--- src/rtl/mat_mem_arbiter.sv ---
// Two-requester arbiter for the single row-wide matrix memory port: registered
// round-robin grant with a burst cap, lock override and per-requester read-valid routing.
module mat_mem_arbiter #(
  parameter int DATA_LEN     = 32,
  parameter int N            = 8,
  parameter int ADDRESS_SIZE = 4,
  parameter int MAX_BURST    = 8
) (
  input  logic                      i_clk,
  input  logic                      i_rst,
  input  logic                      i_req0,
  input  logic                      i_req1,
  input  logic                      i_lock0,
  input  logic                      i_lock1,
  input  logic [ADDRESS_SIZE-1:0]   i_addr0,
  input  logic [ADDRESS_SIZE-1:0]   i_addr1,
  input  logic                      i_wr_en0,
  input  logic                      i_wr_en1,
  input  logic [DATA_LEN*N-1:0]     i_wdata0,
  input  logic [DATA_LEN*N-1:0]     i_wdata1,
  output logic                      o_gnt0,
  output logic                      o_gnt1,
  output logic                      o_rvalid0,
  output logic                      o_rvalid1,
  output logic [DATA_LEN*N-1:0]     o_rdata,
  output logic [ADDRESS_SIZE-1:0]   o_mem_addr,
  output logic                      o_mem_wr_en,
  output logic [DATA_LEN*N-1:0]     o_mem_wdata,
  input  logic [DATA_LEN*N-1:0]     i_mem_rdata,
  output logic [1:0]                o_state
);

  localparam int CNT_W = $clog2(MAX_BURST + 1);
  localparam logic [CNT_W-1:0] BURST_LAST = CNT_W'(MAX_BURST - 1);

  typedef enum logic [1:0] {
    IDLE = 2'd0,
    OWN0 = 2'd1,
    OWN1 = 2'd2
  } state_t;

  state_t           state, state_nxt;
  logic [CNT_W-1:0] burst_cnt, burst_cnt_nxt;
  logic             last_owner, last_owner_nxt;
  logic             acc0_p0, acc1_p0;
  logic             rd_vld0_p1, rd_vld1_p1;

  // Stage p0: grant decode and combinational port mux
  assign o_gnt0  = (state == OWN0);
  assign o_gnt1  = (state == OWN1);
  assign o_state = state;
  assign acc0_p0 = o_gnt0 & i_req0;
  assign acc1_p0 = o_gnt1 & i_req1;

  assign o_mem_addr  = acc1_p0 ? i_addr1  : i_addr0;
  assign o_mem_wdata = acc1_p0 ? i_wdata1 : i_wdata0;
  assign o_mem_wr_en = (acc0_p0 & i_wr_en0) | (acc1_p0 & i_wr_en1);

  always_comb begin
    state_nxt      = state;
    burst_cnt_nxt  = burst_cnt;
    last_owner_nxt = last_owner;
    case (state)
      IDLE: begin
        if (i_req0 && i_req1) state_nxt = last_owner ? OWN0 : OWN1;
        else if (i_req0)      state_nxt = OWN0;
        else if (i_req1)      state_nxt = OWN1;
      end
      OWN0: begin
        if (!i_req0)
          state_nxt = i_req1 ? OWN1 : IDLE;
        else if (burst_cnt == BURST_LAST && i_req1 && !i_lock0)
          state_nxt = OWN1;
      end
      OWN1: begin
        if (!i_req1)
          state_nxt = i_req0 ? OWN0 : IDLE;
        else if (burst_cnt == BURST_LAST && i_req0 && !i_lock1)
          state_nxt = OWN0;
      end
      default: state_nxt = IDLE;
    endcase

    // Count saturates at the cap so a locked owner keeps the grant indefinitely
    if (state_nxt != state)
      burst_cnt_nxt = '0;
    else if ((acc0_p0 || acc1_p0) && burst_cnt != BURST_LAST)
      burst_cnt_nxt = burst_cnt + 1'b1;

    if (state_nxt == OWN0)      last_owner_nxt = 1'b0;
    else if (state_nxt == OWN1) last_owner_nxt = 1'b1;
  end

  always_ff @(posedge i_clk or posedge i_rst) begin
    if (i_rst) begin
      state      <= IDLE;
      burst_cnt  <= '0;
      last_owner <= 1'b1;
    end else begin
      state      <= state_nxt;
      burst_cnt  <= burst_cnt_nxt;
      last_owner <= last_owner_nxt;
    end
  end

  // Stage p1: issuer tag travels with the read so the valid follows the issuer
  always_ff @(posedge i_clk or posedge i_rst) begin
    if (i_rst) begin
      rd_vld0_p1 <= 1'b0;
      rd_vld1_p1 <= 1'b0;
    end else begin
      rd_vld0_p1 <= acc0_p0 & ~i_wr_en0;
      rd_vld1_p1 <= acc1_p0 & ~i_wr_en1;
    end
  end

  assign o_rvalid0 = rd_vld0_p1;
  assign o_rvalid1 = rd_vld1_p1;
  assign o_rdata   = i_mem_rdata;

endmodule

--- config.mk ---
export PLATFORM = asap7
export DESIGN_NAME = mat_mem_arbiter
export DESIGN_NICKNAME = d
export VERILOG_FILES = /design/src/rtl/mat_mem_arbiter.sv
export SDC_FILE = /design/constraint.sdc
export NUM_CORES = 1
export LEC_CHECK = 0
export BUFFER_PORTS_ARGS = -buffer_cell BUFx2_ASAP7_75t_R
export CORE_AREA = 1 1 43.3 43.5
export CORNER = TC
export DETAILED_ROUTE_END_ITERATION = 10
export DIE_AREA = 0 0 44.3 44.5
export MAX_ROUTING_LAYER = M5
export PLACE_DENSITY = 0.3
export SLEW_MARGIN = 25
export SYNTH_ARGS = -nofsm -noshare
export SYNTH_HDL_FRONTEND = slang
export SYNTH_SLANG_ARGS = --single-unit
export TNS_END_PERCENT = 1
--- constraint.sdc ---
# times in ps, capacitances in fF
create_clock -name i_clk -period 340 [get_ports i_clk]
set_input_delay 34 -clock i_clk [delete_from_list [all_inputs] [get_ports i_clk]]
set_output_delay 34 -clock i_clk [all_outputs]
set_load 3 [all_outputs]
==> results of run 1 <==
## power groups by stage
stage	combinational [mW]	clock (mW)	sequential (mW)
final	1.42	0.0450	0.0364
after global routing	1.53	0.0465	0.0368
after CTS	1.47	0.0450	0.0370
after detailed placement	1.23	0	0.0391
after global placement	1.23	0	0.0395
after floorplan	0.703	0	0.0394
## what timing repair did
item	in CTS	in global routing
pin swaps	5	6
resized for setup	368	41
endpoints found under the setup margin	235	245
gates cloned	19	1
setup buffers	10	2
## flip-flops by register name, indices dropped and copies added (netlist names)
signal	count
last_owner	1
o_state	2
burst_cnt	4
o_rvalid1	1
o_rvalid0	1
## layout make-up
cell class,instances,area [sq um]
clock buffer,4,0.598
timing repair buffer,857,76.1
tie,9,0.394
sequential,9,3.41
tap,393,11.5
inverter,14,0.700
multi-input combinational,554,50.9
fill,7054,1650
## kinds of logic (layout without fill, tap and decap cells)
logic type | after synthesis | count (layout) | synth area share (%)
compound gates | 275 | 275 | 32.1
xor+xnor | 1 | 1 | 0.209
buf+inv | 328 | 875 | 31.4
flops | 9 | 9 | 4.44
other cells | 1 | 9 | 0.0570
simple gates | 278 | 278 | 31.7
## synthesized netlist by cell type, drive strengths merged
library cell / number / area [sq um]
AO32: 2 / 0.233
AO22: 1 / 0.131
INV: 14 / 0.700
AO221: 1 / 0.146
OA22: 1 / 0.146
OR3: 3 / 0.277
AND2: 264 / 23.1
DFFASRHQN: 9 / 3.41
AND5: 1 / 0.117
BUF: 314 / 23.4
AO21: 262 / 22.9
NAND2: 1 / 0.0875
AND3: 5 / 0.437
XOR2: 1 / 0.160
AOI221: 2 / 0.408
OAI21: 1 / 0.117
AOI21: 3 / 0.350
NOR2: 4 / 0.350
TIEHI: 1 / 0.0437
OA211: 2 / 0.233
## how the worst max path moves through the flow
stage	startpoint	to	slack, ps	cells after the start
detailed placement	o_state[1]	o_mem_wdata[191]	-6	7
global route	o_state[0]	o_mem_wdata[87]	-47	8
finish	o_state[0]	o_mem_wdata[205]	-35	8
CTS	o_state[1]	o_mem_wdata[136]	-33	9
global placement	o_state[1]	o_mem_wdata[164]	-12	7
floorplan	o_state[1]	o_mem_wdata[166]	56	7
## worst max-delay path: stages, from the launching register on
cell and delay, ps:
DFFASRHQNx1_ASAP7_75t_R 66, BUFx3_ASAP7_75t_R 28, AND3x4_ASAP7_75t_R 35, BUFx16f_ASAP7_75t_R 28, BUFx12f_ASAP7_75t_R 29, BUFx12f_ASAP7_75t_R 20
AND2x4_ASAP7_75t_R 18, AO21x1_ASAP7_75t_R 29, BUFx3_ASAP7_75t_R 27
## layer usage
metal  wire length (um)  up-vias
M7                    0        -
M6                    0        0
M5                 3130        0
M4                 4080      998
M3                 4730     1250
M2                 3860     5642
M1                    -     3747
==> results by stage, run 1 <==
Yosys:
- The netlist uses 26 different library cells.
- A synthesized cell averages 0.0861 sq um.
- In the synthesized netlist, the number of instances is 892.
- In this run, synthesis produced a sequential element count of 9.
- The sequential-to-total area share from yosys stat is 4.44%.
- For this run, the number of Yosys warnings is 1.
- The mapped netlist covers 76.8 sq um.

Detailed routing:
- In the routed layout, each cell is associated on average with a via count of 6.32.
- The total vias in the final route is 11637.
- The post-detailed-route count of antenna-violating nets is 0.
- Summed over all layers, the routed wires come to 15800 um.
- After detailed routing, the number of remaining DRC violations is 0.
- For this run, the detailed router's first-pass iteration total came to 4.
- After detailed routing, the average wire length per cell comes to 8.58 um.
- The first routing iteration left 151 violations.

Flow run:
- The number of maximum-capacitance violations is 0.

Power:
- The share of total power in sequential cells is 2.4%.
- Summed over all nets, the switching power comes to 756 uW.
- The internal power contribution is 750 uW.
- The power after layout is 1.51 mW.
- In this run the power density over the cells is 10500 nW/um^2.
- The combinational fraction of design power is 94.6%.
- The worst voltage drop across the vdd grid is 0.00206 V.
- The analysis attributes to cell leakage a power of 154 nW.
- The switching portion of total power is 50.2%.
- Of the total power, the clock network draws 3.0%.

Placement:
- The post-placement cell count is 1804.
- The placement-stage worst setup slack is -5.95 ps.
- The placed cell area is 127 sq um.
- The number of buffers inserted by port buffering is 794.
- The congestion estimate from routability-driven global placement came to 0.698.
- The HPWL reported at the end of detailed placement is 14800 um.

Timing:
- Setup violations remaining at the end of the flow were counted as 224.
- Adding up every negative setup slack in the final design gives -3481 ps.
- The worst hold margin is 7.02 ps.
- The setup skew after layout is 0.811 ps.
- Setup repair after global routing could not meet its margin everywhere.
- The final cycle utilization of the critical path is 110%.
- At the pin with the least slew margin, the transition time is 97.8 ps.
- The worst-case headroom to the max-slew limit is 69.4%.
- The post-layout worst setup margin is -34.9 ps.
- The final hold violation count is 0.
- After layout, the minimum clock period comes to 375 ps.
- Static timing analysis puts the maximum clock frequency at 2670 MHz.
- The count of pins over their slew limit came to 0.

CTS:
- Clock tree synthesis found a total of 9 sinks.
- The tree is rooted in a BUFx8_ASAP7_75t_R.
- Counting the buffers created by CTS gives 3.
- The clock tree from TritonCTS is done.
- The number of levels in the clock H-tree is 1.
- The maximum buffer depth of the clock tree is 2.
- The clock latency of the later-clocked register in the worst-skew pair is 42 ps.
- The number of hold buffers added after CTS was 0.
- Clock-pin slew was measured on the worst setup and hold paths at 11 ps.

Finish:
- With fillers left out, the area of the finished cells amounts to 144 sq um.
- The final instance count without filler cells is 1840.
- Of the cells placed in the final design, the portion with a size suffix greater than 1 is 80.5%.
- For this run, the share of the core covered by cells in the final layout is 8.02%.
- After the last flow step, the layout net total stands at 2232.
- The area growth from synthesis to layout is 87.0%.
- The top cell types in the final layout, fill and taps aside, are BUFx2_ASAP7_75t_R, AND2x2_ASAP7_75t_R, AO21x1_ASAP7_75t_R.
- The repair_antennas step left the layout with diodes totalling 0.
- Leaving out fill and tap cells, the most frequent cell in the layout is BUFx2_ASAP7_75t_R.

Floorplanning:
- The die is 44.5 um tall.
- The total die area is 1970 sq um.
- The effective utilization at floorplan is 4.29%.
- In this run the standard cell core region covers 1790 sq um.
- The boundary pin count is 1307.
- The number of rows created at floorplan is 157.
- The floorplan step set the die width to 44.3 um.

Worst setup path:
- The worst register-to-register path ends at burst_cnt[2].
- The setup slack on the worst flop-to-flop path is 29 ps.
- The cell depth of the worst flop-to-flop path is 6.
- The worst setup path is launched from a flop.
- Data on the critical path arrives at its endpoint at 341 ps.
- The largest fanout on the critical path is 6.
- The startpoint of the worst-slack reg-to-reg timing path is o_state[1].
- The endpoint type of the worst setup path is a primary output.
- The required arrival time at the worst endpoint is 306 ps.
- The critical path is of the reg -> out type.

Worst hold path:
- The origin of the worst min-delay path is i_wr_en0.
- For hold timing, the worst endpoint is o_rvalid0.
- The worst hold path class is in -> reg.
- Along the worst hold path, the cell count comes to 2.

GRT:
- The total congestion overflow is 0.
- Global routing used 12.2% of the available M2 tracks.
- The overall global routing resource usage is 11.9%.
- The number of global-route vias before repair is 11179.
- The most used routing layer is M4.
- For this run, global-route usage on M3 was measured as 11.9%.
- Global routing consumed, on the M4 layer, 12.7% of the routing resources.
- Entering global routing, the biggest net connects 52 pins.
- The global-route wire length before repair is 18200 um.

Outcome:
- The final reports fail on setup timing.
- The run finished, with violations left.
Note: power is estimated with default switching activity, not from simulation.
==> run 2, diff against run 1 <==
- CORE_AREA: 1 1 43.3 43.5 -> 1 1 44.3 44.5
- DIE_AREA: 0 0 44.3 44.5 -> 0 0 45.3 45.5
- clock period: 340 -> 440 ps (I/O delays scaled with it)
==> results by stage, run 2 (synthesis gave the netlist of run 1 again) <==
GRT:
- The global-route wire length before repair was 18800 um (+3.3%).
- The number of global-route vias before repair came to 10778 (-3.6%).
- The total congestion overflow is 0 (unchanged).
- The overall global routing resource usage is 11.9% (+0.036 points).
- The maximum number of pins on one net before global-route repair is 56 (+7.7%).

Placement:
- The HPWL reported at the end of detailed placement is 15900 um (+7.0%).
- The placed cell area is 126 sq um (-0.78%).
- The post-placement cell count is 1800 (-0.22%).
- The placer congestion estimate was 0.678 (-2.8%).
- The placement-stage worst setup slack is 33.4 ps (+39.3 ps).
- The number of buffers inserted by port buffering was 794 (unchanged).

Floorplanning:
- The boundary pin count is 1307 (unchanged).
- The total die area is 2060 sq um (+4.6%).
- The effective utilization at floorplan was 4.11% (-0.18 points).
- The number of rows created at floorplan was 160 (+1.9%).
- The placeable core region came to 1870 sq um (+4.4%).
- The chip height came to 45.5 um (+2.2%).
- The x dimension of the die is 45.3 um (+2.3%).

Timing:
- The total setup violations reported at the end of the flow is 0 (-100%).
- The worst-case headroom to the max-slew limit is 49.1% (-20 points).
- The final setup TNS is 0 ps (+3481 ps).
- The slew at the pin with the worst max-slew slack is 163 ps (+65.1 ps).
- The time the final worst path needs with I/O delays and setup is 430 ps.
- The setup skew after layout was 1.79 ps (+0.979 ps).
- The worst hold margin came to 26.2 ps (+19.2 ps).
- The peak clock frequency supported by timing is 2320 MHz.
- The post-layout worst setup margin was 9.75 ps (+44.6 ps).
- The count of pins over their slew limit is 0 (unchanged).
- The final hold violation count is 0 (unchanged).
- The final cycle utilization of the critical path is 97.8%.
- Setup repair after global routing could not meet its margin everywhere.

Detailed routing:
- The detailed-route vias per instance is 6.33 (about the same).
- The post-detailed-route count of antenna-violating nets is 0 (unchanged).
- The final routed DRC violation total came to 0 (unchanged).
- The detailed-router iteration count before antenna repair was 4 (unchanged).
- The total vias in the final route is 11464 (-1.5%).
- The average wire per cell in the routed design is 9.17 um (+6.9%).
- The routed wire length is 16600 um (+5.2%).
- The initial DRC count is 147 (-2.6%).

Power:
- The worst voltage drop across the vdd grid came to 0.00167 V (-19%).
- The power density over the cells was 7920 nW/um^2 (-24%).
- The leakage component of the power is 121 nW (-21%).
- The power after layout was 1.02 mW (-32%).

Worst setup path:
- The endpoint type of the worst setup path is a primary output.
- The largest fanout on the critical path is 38 (+32).
- By startpoint and endpoint, the worst setup path is classified as reg -> out.
- The cell family contributing the most delay on the critical path is buffers and inverters.
- The slowest stage of the critical path belongs to the cell DFFASRHQNx1_ASAP7_75t_R.
- The delay of the slowest cell on the worst path was 74 ps (+7 ps).
- The endpoint arrival time on the critical path was 386 ps (+45 ps).
- Counting stages on the worst path, the most repeated cell is BUFx6f_ASAP7_75t_R.
- The critical path goes through BUFx3 > AND3x1 > BUFx6f > BUFx6f > AND2x2 > AO21x1 > BUFx2.
- The sort of element at the start of the critical path is a flop.
- The count of buffering cells on the critical path with inverters included is 4 (-1).
- The required arrival time at the worst endpoint is 396 ps (+90 ps).

Finish:
- The top cell types in the final layout, fill and taps aside, are BUFx2_ASAP7_75t_R, AO21x1_ASAP7_75t_R, AND2x2_ASAP7_75t_R.
- Relative to the synthesized area, the layout overhead comes to 67.1%.
- The number of diodes added for antenna fixing is 0 (unchanged).
- The share of cells above drive strength 1 is 77.8% (-2.7 points).
- The fill cell total of the finished layout is 7311 (+3.6%).
- The utilization after layout came to 6.87% (-1.2 points).
- The number of flip-flops under the largest register name is 4 (unchanged).
- More flip-flops sit in one register than any other, and that register is burst_cnt.
- The most common cell after layout, fill and taps aside is BUFx2_ASAP7_75t_R.
- The layout net count is 2195 (-1.7%).
- The final design instance area without fill is 128 sq um (-11%).
- The final instance count without filler cells is 1811 (-1.6%).

CTS:
- The count of clock tree sinks came to 9 (unchanged).
- The clock latency of the later-clocked register in the worst-skew pair came to 36 ps (-6 ps).
- The post-CTS clock slew at the launch and capture registers of the worst setup and hold paths came to 9 ps (-2 ps).
- The total CTS buffers was 3 (unchanged).
- The clock tree from TritonCTS is done.
- The number of levels in the clock H-tree is 1 (unchanged).
- The tree is rooted in a BUFx16f_ASAP7_75t_R.
- The maximum buffer depth of the clock tree is 2 (unchanged).

Flow run:
- The number of maximum-capacitance violations is 0 (unchanged).

Outcome:
- The flow ran to the end, and the final reports show no timing, DRC or antenna violations.

Worst hold path:
- The worst hold path class is in -> reg.
-- run 2: cell types whose count changed in the layout (fill, tap and decap cells not counted), sizes merged --
| cell | before | now |
|---|---|---|
| BUF | 861 | 824 |
-- run 2: where the power goes --
part,switching [mW],total (mW),internal [mW]
clock network,0.0141,0.0706,0.0565
registers,0.00619,0.0304,0.0243
logic,0.541,0.916,0.375
-- run 2: final cells by class --
cell class                      count  area [sq um]  share of cell area (%)
Multi-Input combinational cell    554          49.6                    38.7
Tie cell                            9         0.394                   0.307
Sequential cell                     9          3.41                    2.66
Timing Repair Buffer              820          61.3                    47.8
Tap cell                          401          11.7                    9.11
Clock buffer                        4          1.17                   0.909
Inverter                           14         0.700                   0.545
-- run 2: repair_timing --
action | in CTS | in global routing
endpoints found under the hold margin | 0 | 0
setup buffers | 1 | 4
hold buffers | 0 | 0
resized for setup | 2 | 16
gates cloned | 0 | 2
setup endpoints to repair | 5 | 35
pin swaps | 0 | 2
-- run 2: final timing paths --
check                            from               end  slack, ps  cells after the start
max in group asynchronous       i_rst        last_owner        366                      2
setup reg to reg           o_state[0]      burst_cnt[2]        144                      6
hold / removal               i_wr_en1         o_rvalid1         26                      2
min in group asynchronous       i_rst        o_state[0]         29                      2
hold reg to reg            last_owner        last_owner         68                      1
setup / recovery           o_state[0]  o_mem_wdata[186]         10                      7
-- run 2: routing by layer --
| metal | GRT usage [%] | routed length (um) |
|---|---|---|
| M2 | 11.9 | 3980 |
| M3 | 13.1 | 5400 |
| M4 | 12.3 | 4070 |
| M5 | 9.98 | 3160 |
| M6 | - | 0 |
| M7 | - | 0 |
==> run 3, diff against run 2 <==
- CTS_BUF_LIST: unset -> BUFx4_ASAP7_75t_R
==> results by stage, run 3 (synthesis gave the netlist of run 1 again) <==
Outcome:
- The run finished, with violations left.
- The final reports fail on setup timing.

Floorplanning:
- The x dimension of the die came to 45.3 um (unchanged).
- The chip height was 45.5 um (unchanged).
- The effective utilization at floorplan came to 4.11% (unchanged).
- The boundary pin count was 1307 (unchanged).
- The total die area is 2060 sq um (unchanged).
- The placeable core region came to 1870 sq um (unchanged).
- The number of rows created at floorplan is 160 (unchanged).

Timing:
- The final hold violation count is 0 (unchanged).
- The final cycle utilization of the critical path is 100% (+2.2 points).
- Setup repair after global routing could not meet its margin everywhere.
- The worst-case headroom to the max-slew limit is 53.1% (+4.1 points).
- The final setup TNS came to -0.122 ps (-0.122 ps).
- The total setup violations reported at the end of the flow is 1 (+1).
- The slew at the pin with the worst max-slew slack is 150 ps (-13.0 ps).
- The post-layout worst setup margin is -0.122 ps (-9.87 ps).
- The time the final worst path needs with I/O delays and setup is 440 ps (+9.87 ps).
- The setup skew after layout is 2.31 ps (+0.517 ps).
- The count of pins over their slew limit is 0 (unchanged).
- The peak clock frequency supported by timing was 2270 MHz (-2.2%).

Finish:
- The area used by sequential logic in the layout was 3.41 sq um (unchanged).
- The most common cell after layout, fill and taps aside is BUFx2_ASAP7_75t_R.
- The utilization after layout is 6.84% (-0.030 points).
- The layout net count is 2197 (+0.091%).
- Leaving out fill and tap cells, the most frequent cells in the layout are BUFx2_ASAP7_75t_R, AND2x2_ASAP7_75t_R, AO21x1_ASAP7_75t_R.
- The fill cell total of the finished layout is 7326 (+0.21%).
- The number of diodes added for antenna fixing is 0 (unchanged).
- The register bank with the most flops is burst_cnt.
- The number of flip-flops under the largest register name is 4 (unchanged).
- The area growth from synthesis to layout is 66.4%.
- The multi-input logic area is 49.7 sq um (+0.12%).
- The share of cells above drive strength 1 is 78.1% (+0.31 points).
- The final instance count without filler cells was 1813 (+0.11%).

Detailed routing:
- The average wire per cell in the routed design is 9.14 um (-0.40%).
- The final routed DRC violation total is 0 (unchanged).
- The highest layer touched by signal routing is M5.
- The length of routed wiring on M2 is 3950 um (-0.53%).
- The detailed-route vias per instance came to 6.31 (-0.28%).
- The total vias in the final route was 11445 (-0.17%).
- The sum of M3 wire segment lengths after detailed routing came to 5360 um (-0.80%).
- The detailed-router iteration count before antenna repair was 4 (unchanged).
- The routed wire length is 16600 um (-0.29%).
- The wire length on M4 was 4070 um (about the same).
- The post-detailed-route count of antenna-violating nets came to 0 (unchanged).
- The initial DRC count is 129 (-12%).

Worst setup path:
- The delay of the slowest cell on the worst path came to 62 ps (-12 ps).
- The required arrival time at the worst endpoint is 396 ps (about the same).
- STA classifies the critical path endpoint as a primary output.
- The cell depth of the worst flop-to-flop path is 6 (unchanged).
- Walking the worst path, the cells encountered are BUFx3 > INVx5 > AND3x1 > BUFx10 > BUFx12f > AND2x2 > AO21x1 > BUFx2.
- The endpoint arrival time on the critical path is 396 ps (+10 ps).
- The largest individual stage delay along the critical path comes from the cell DFFASRHQNx1_ASAP7_75t_R.
- By startpoint and endpoint, the worst setup path is classified as reg -> out.
- The sort of element at the start of the critical path is a flop.
- The largest fanout on the critical path is 50 (+32%).

Power:
- The power after layout came to 972 uW (-4.5%).
- The worst voltage drop across the vdd grid is 0.00122 V (-27%).
- The power density over the cells is 7600 nW/um^2 (-4.0%).
- The leakage component of the power was 120 nW (-0.86%).

GRT:
- The total congestion overflow is 0 (unchanged).
- The maximum number of pins on one net before global-route repair was 56 (unchanged).
- The number of global-route vias before repair is 10772 (-0.056%).
- The overall global routing resource usage is 11.9% (about the same).
- The global-route wire length before repair came to 18800 um (about the same).

CTS:
- The clock latency of the later-clocked register in the worst-skew pair was 49 ps (+13 ps).
- The clock tree root buffer cell is BUFx4_ASAP7_75t_R.
- The maximum buffer depth of the clock tree is 2 (unchanged).
- The total CTS buffers is 3 (unchanged).
- The post-CTS clock slew at the launch and capture registers of the worst setup and hold paths is 17 ps (+8 ps).
- The clock tree from TritonCTS is done.
- The number of levels in the clock H-tree came to 1 (unchanged).
- The count of clock tree sinks is 9 (unchanged).
- The quantity of hold-fixing buffers added after cts is 0 (unchanged).

Placement:
- The placer congestion estimate is 0.678 (unchanged).
- The HPWL reported at the end of detailed placement is 15900 um (unchanged).
- The number of buffers inserted by port buffering is 794 (unchanged).
- The post-placement cell count was 1800 (unchanged).

Worst hold path:
- In this run the worst hold path is classified as in -> reg.
- The cell count of the worst hold path is 2 (unchanged).

Flow run:
- The number of maximum-capacitance violations is 0 (unchanged).
-- run 3: cell types whose count changed in the layout (fill, tap and decap cells not counted), moves of 3 or more --
cell and delta:
BUFx4_ASAP7_75t_R +3, BUFx3_ASAP7_75t_R +5, AO21x1_ASAP7_75t_R -4, BUFx2_ASAP7_75t_R -3
BUFx16f_ASAP7_75t_R -4, AO21x2_ASAP7_75t_R +4
-- run 3: stage by stage --
stage                     setup slack, ps  instance area, sq um  hold WS (ps)
after CTS                           0.229                   127          9.75
after global routing                -14.9                   128          8.61
final                              -0.122                   128          10.3
after detailed placement             33.4                   126          63.1
after floorplan                       146                  77.1          41.1
after global placement               35.1                   126          63.8
-- run 3: path summary, 6_finish.rpt --
check,startpoint,end,slack (ps)
min in group asynchronous,i_rst,o_state[0],14
worst min-delay path,i_wr_en1,o_rvalid1,10
worst min register to register,last_owner,last_owner,67
worst max-delay path,o_state[1],o_mem_wdata[17],-0.1
worst max register to register,o_state[0],burst_cnt[2],152
max in group asynchronous,i_rst,last_owner,381
-- run 3: per-layer routing --
layer | track usage, % | vias up
M7 | - | -
M6 | - | 0
M5 | 10.0 | 0
M4 | 12.2 | 944
M3 | 13.0 | 1257
M2 | 11.9 | 5567
M1 | - | 3677
-- run 3: power breakdown --
part           internal [mW]  switching, mW
Clock                 0.0128         0.0101
Combinational          0.379          0.541
Sequential            0.0240        0.00469
-- run 3: area by class of cell --
type	instances	share of cell area (%)
Inverter	14	0.548
Clock buffer	3	0.240
Tap cell	401	9.15
Multi-Input combinational cell	554	38.9
Timing Repair Buffer	822	48.1
Sequential cell	9	2.67
Tie cell	9	0.308
Clock inverter	1	0.0456
-- run 3: what timing repair did --
item	CTS	global route
endpoints found under the setup margin	42	70
hold endpoints to repair	0	0
pin swaps	1	4
resized for setup	10	18
cloned	0	1
setup buffers	3	5
-- run 3: worst max-delay path, delay by kind of cell (launching register included) --
family,cells,cell delay [ps]
buffers and inverters,5,133
AND/OR/NAND/NOR,2,74
AO/OA/AOI/OAI,1,27
flip-flops,1,62
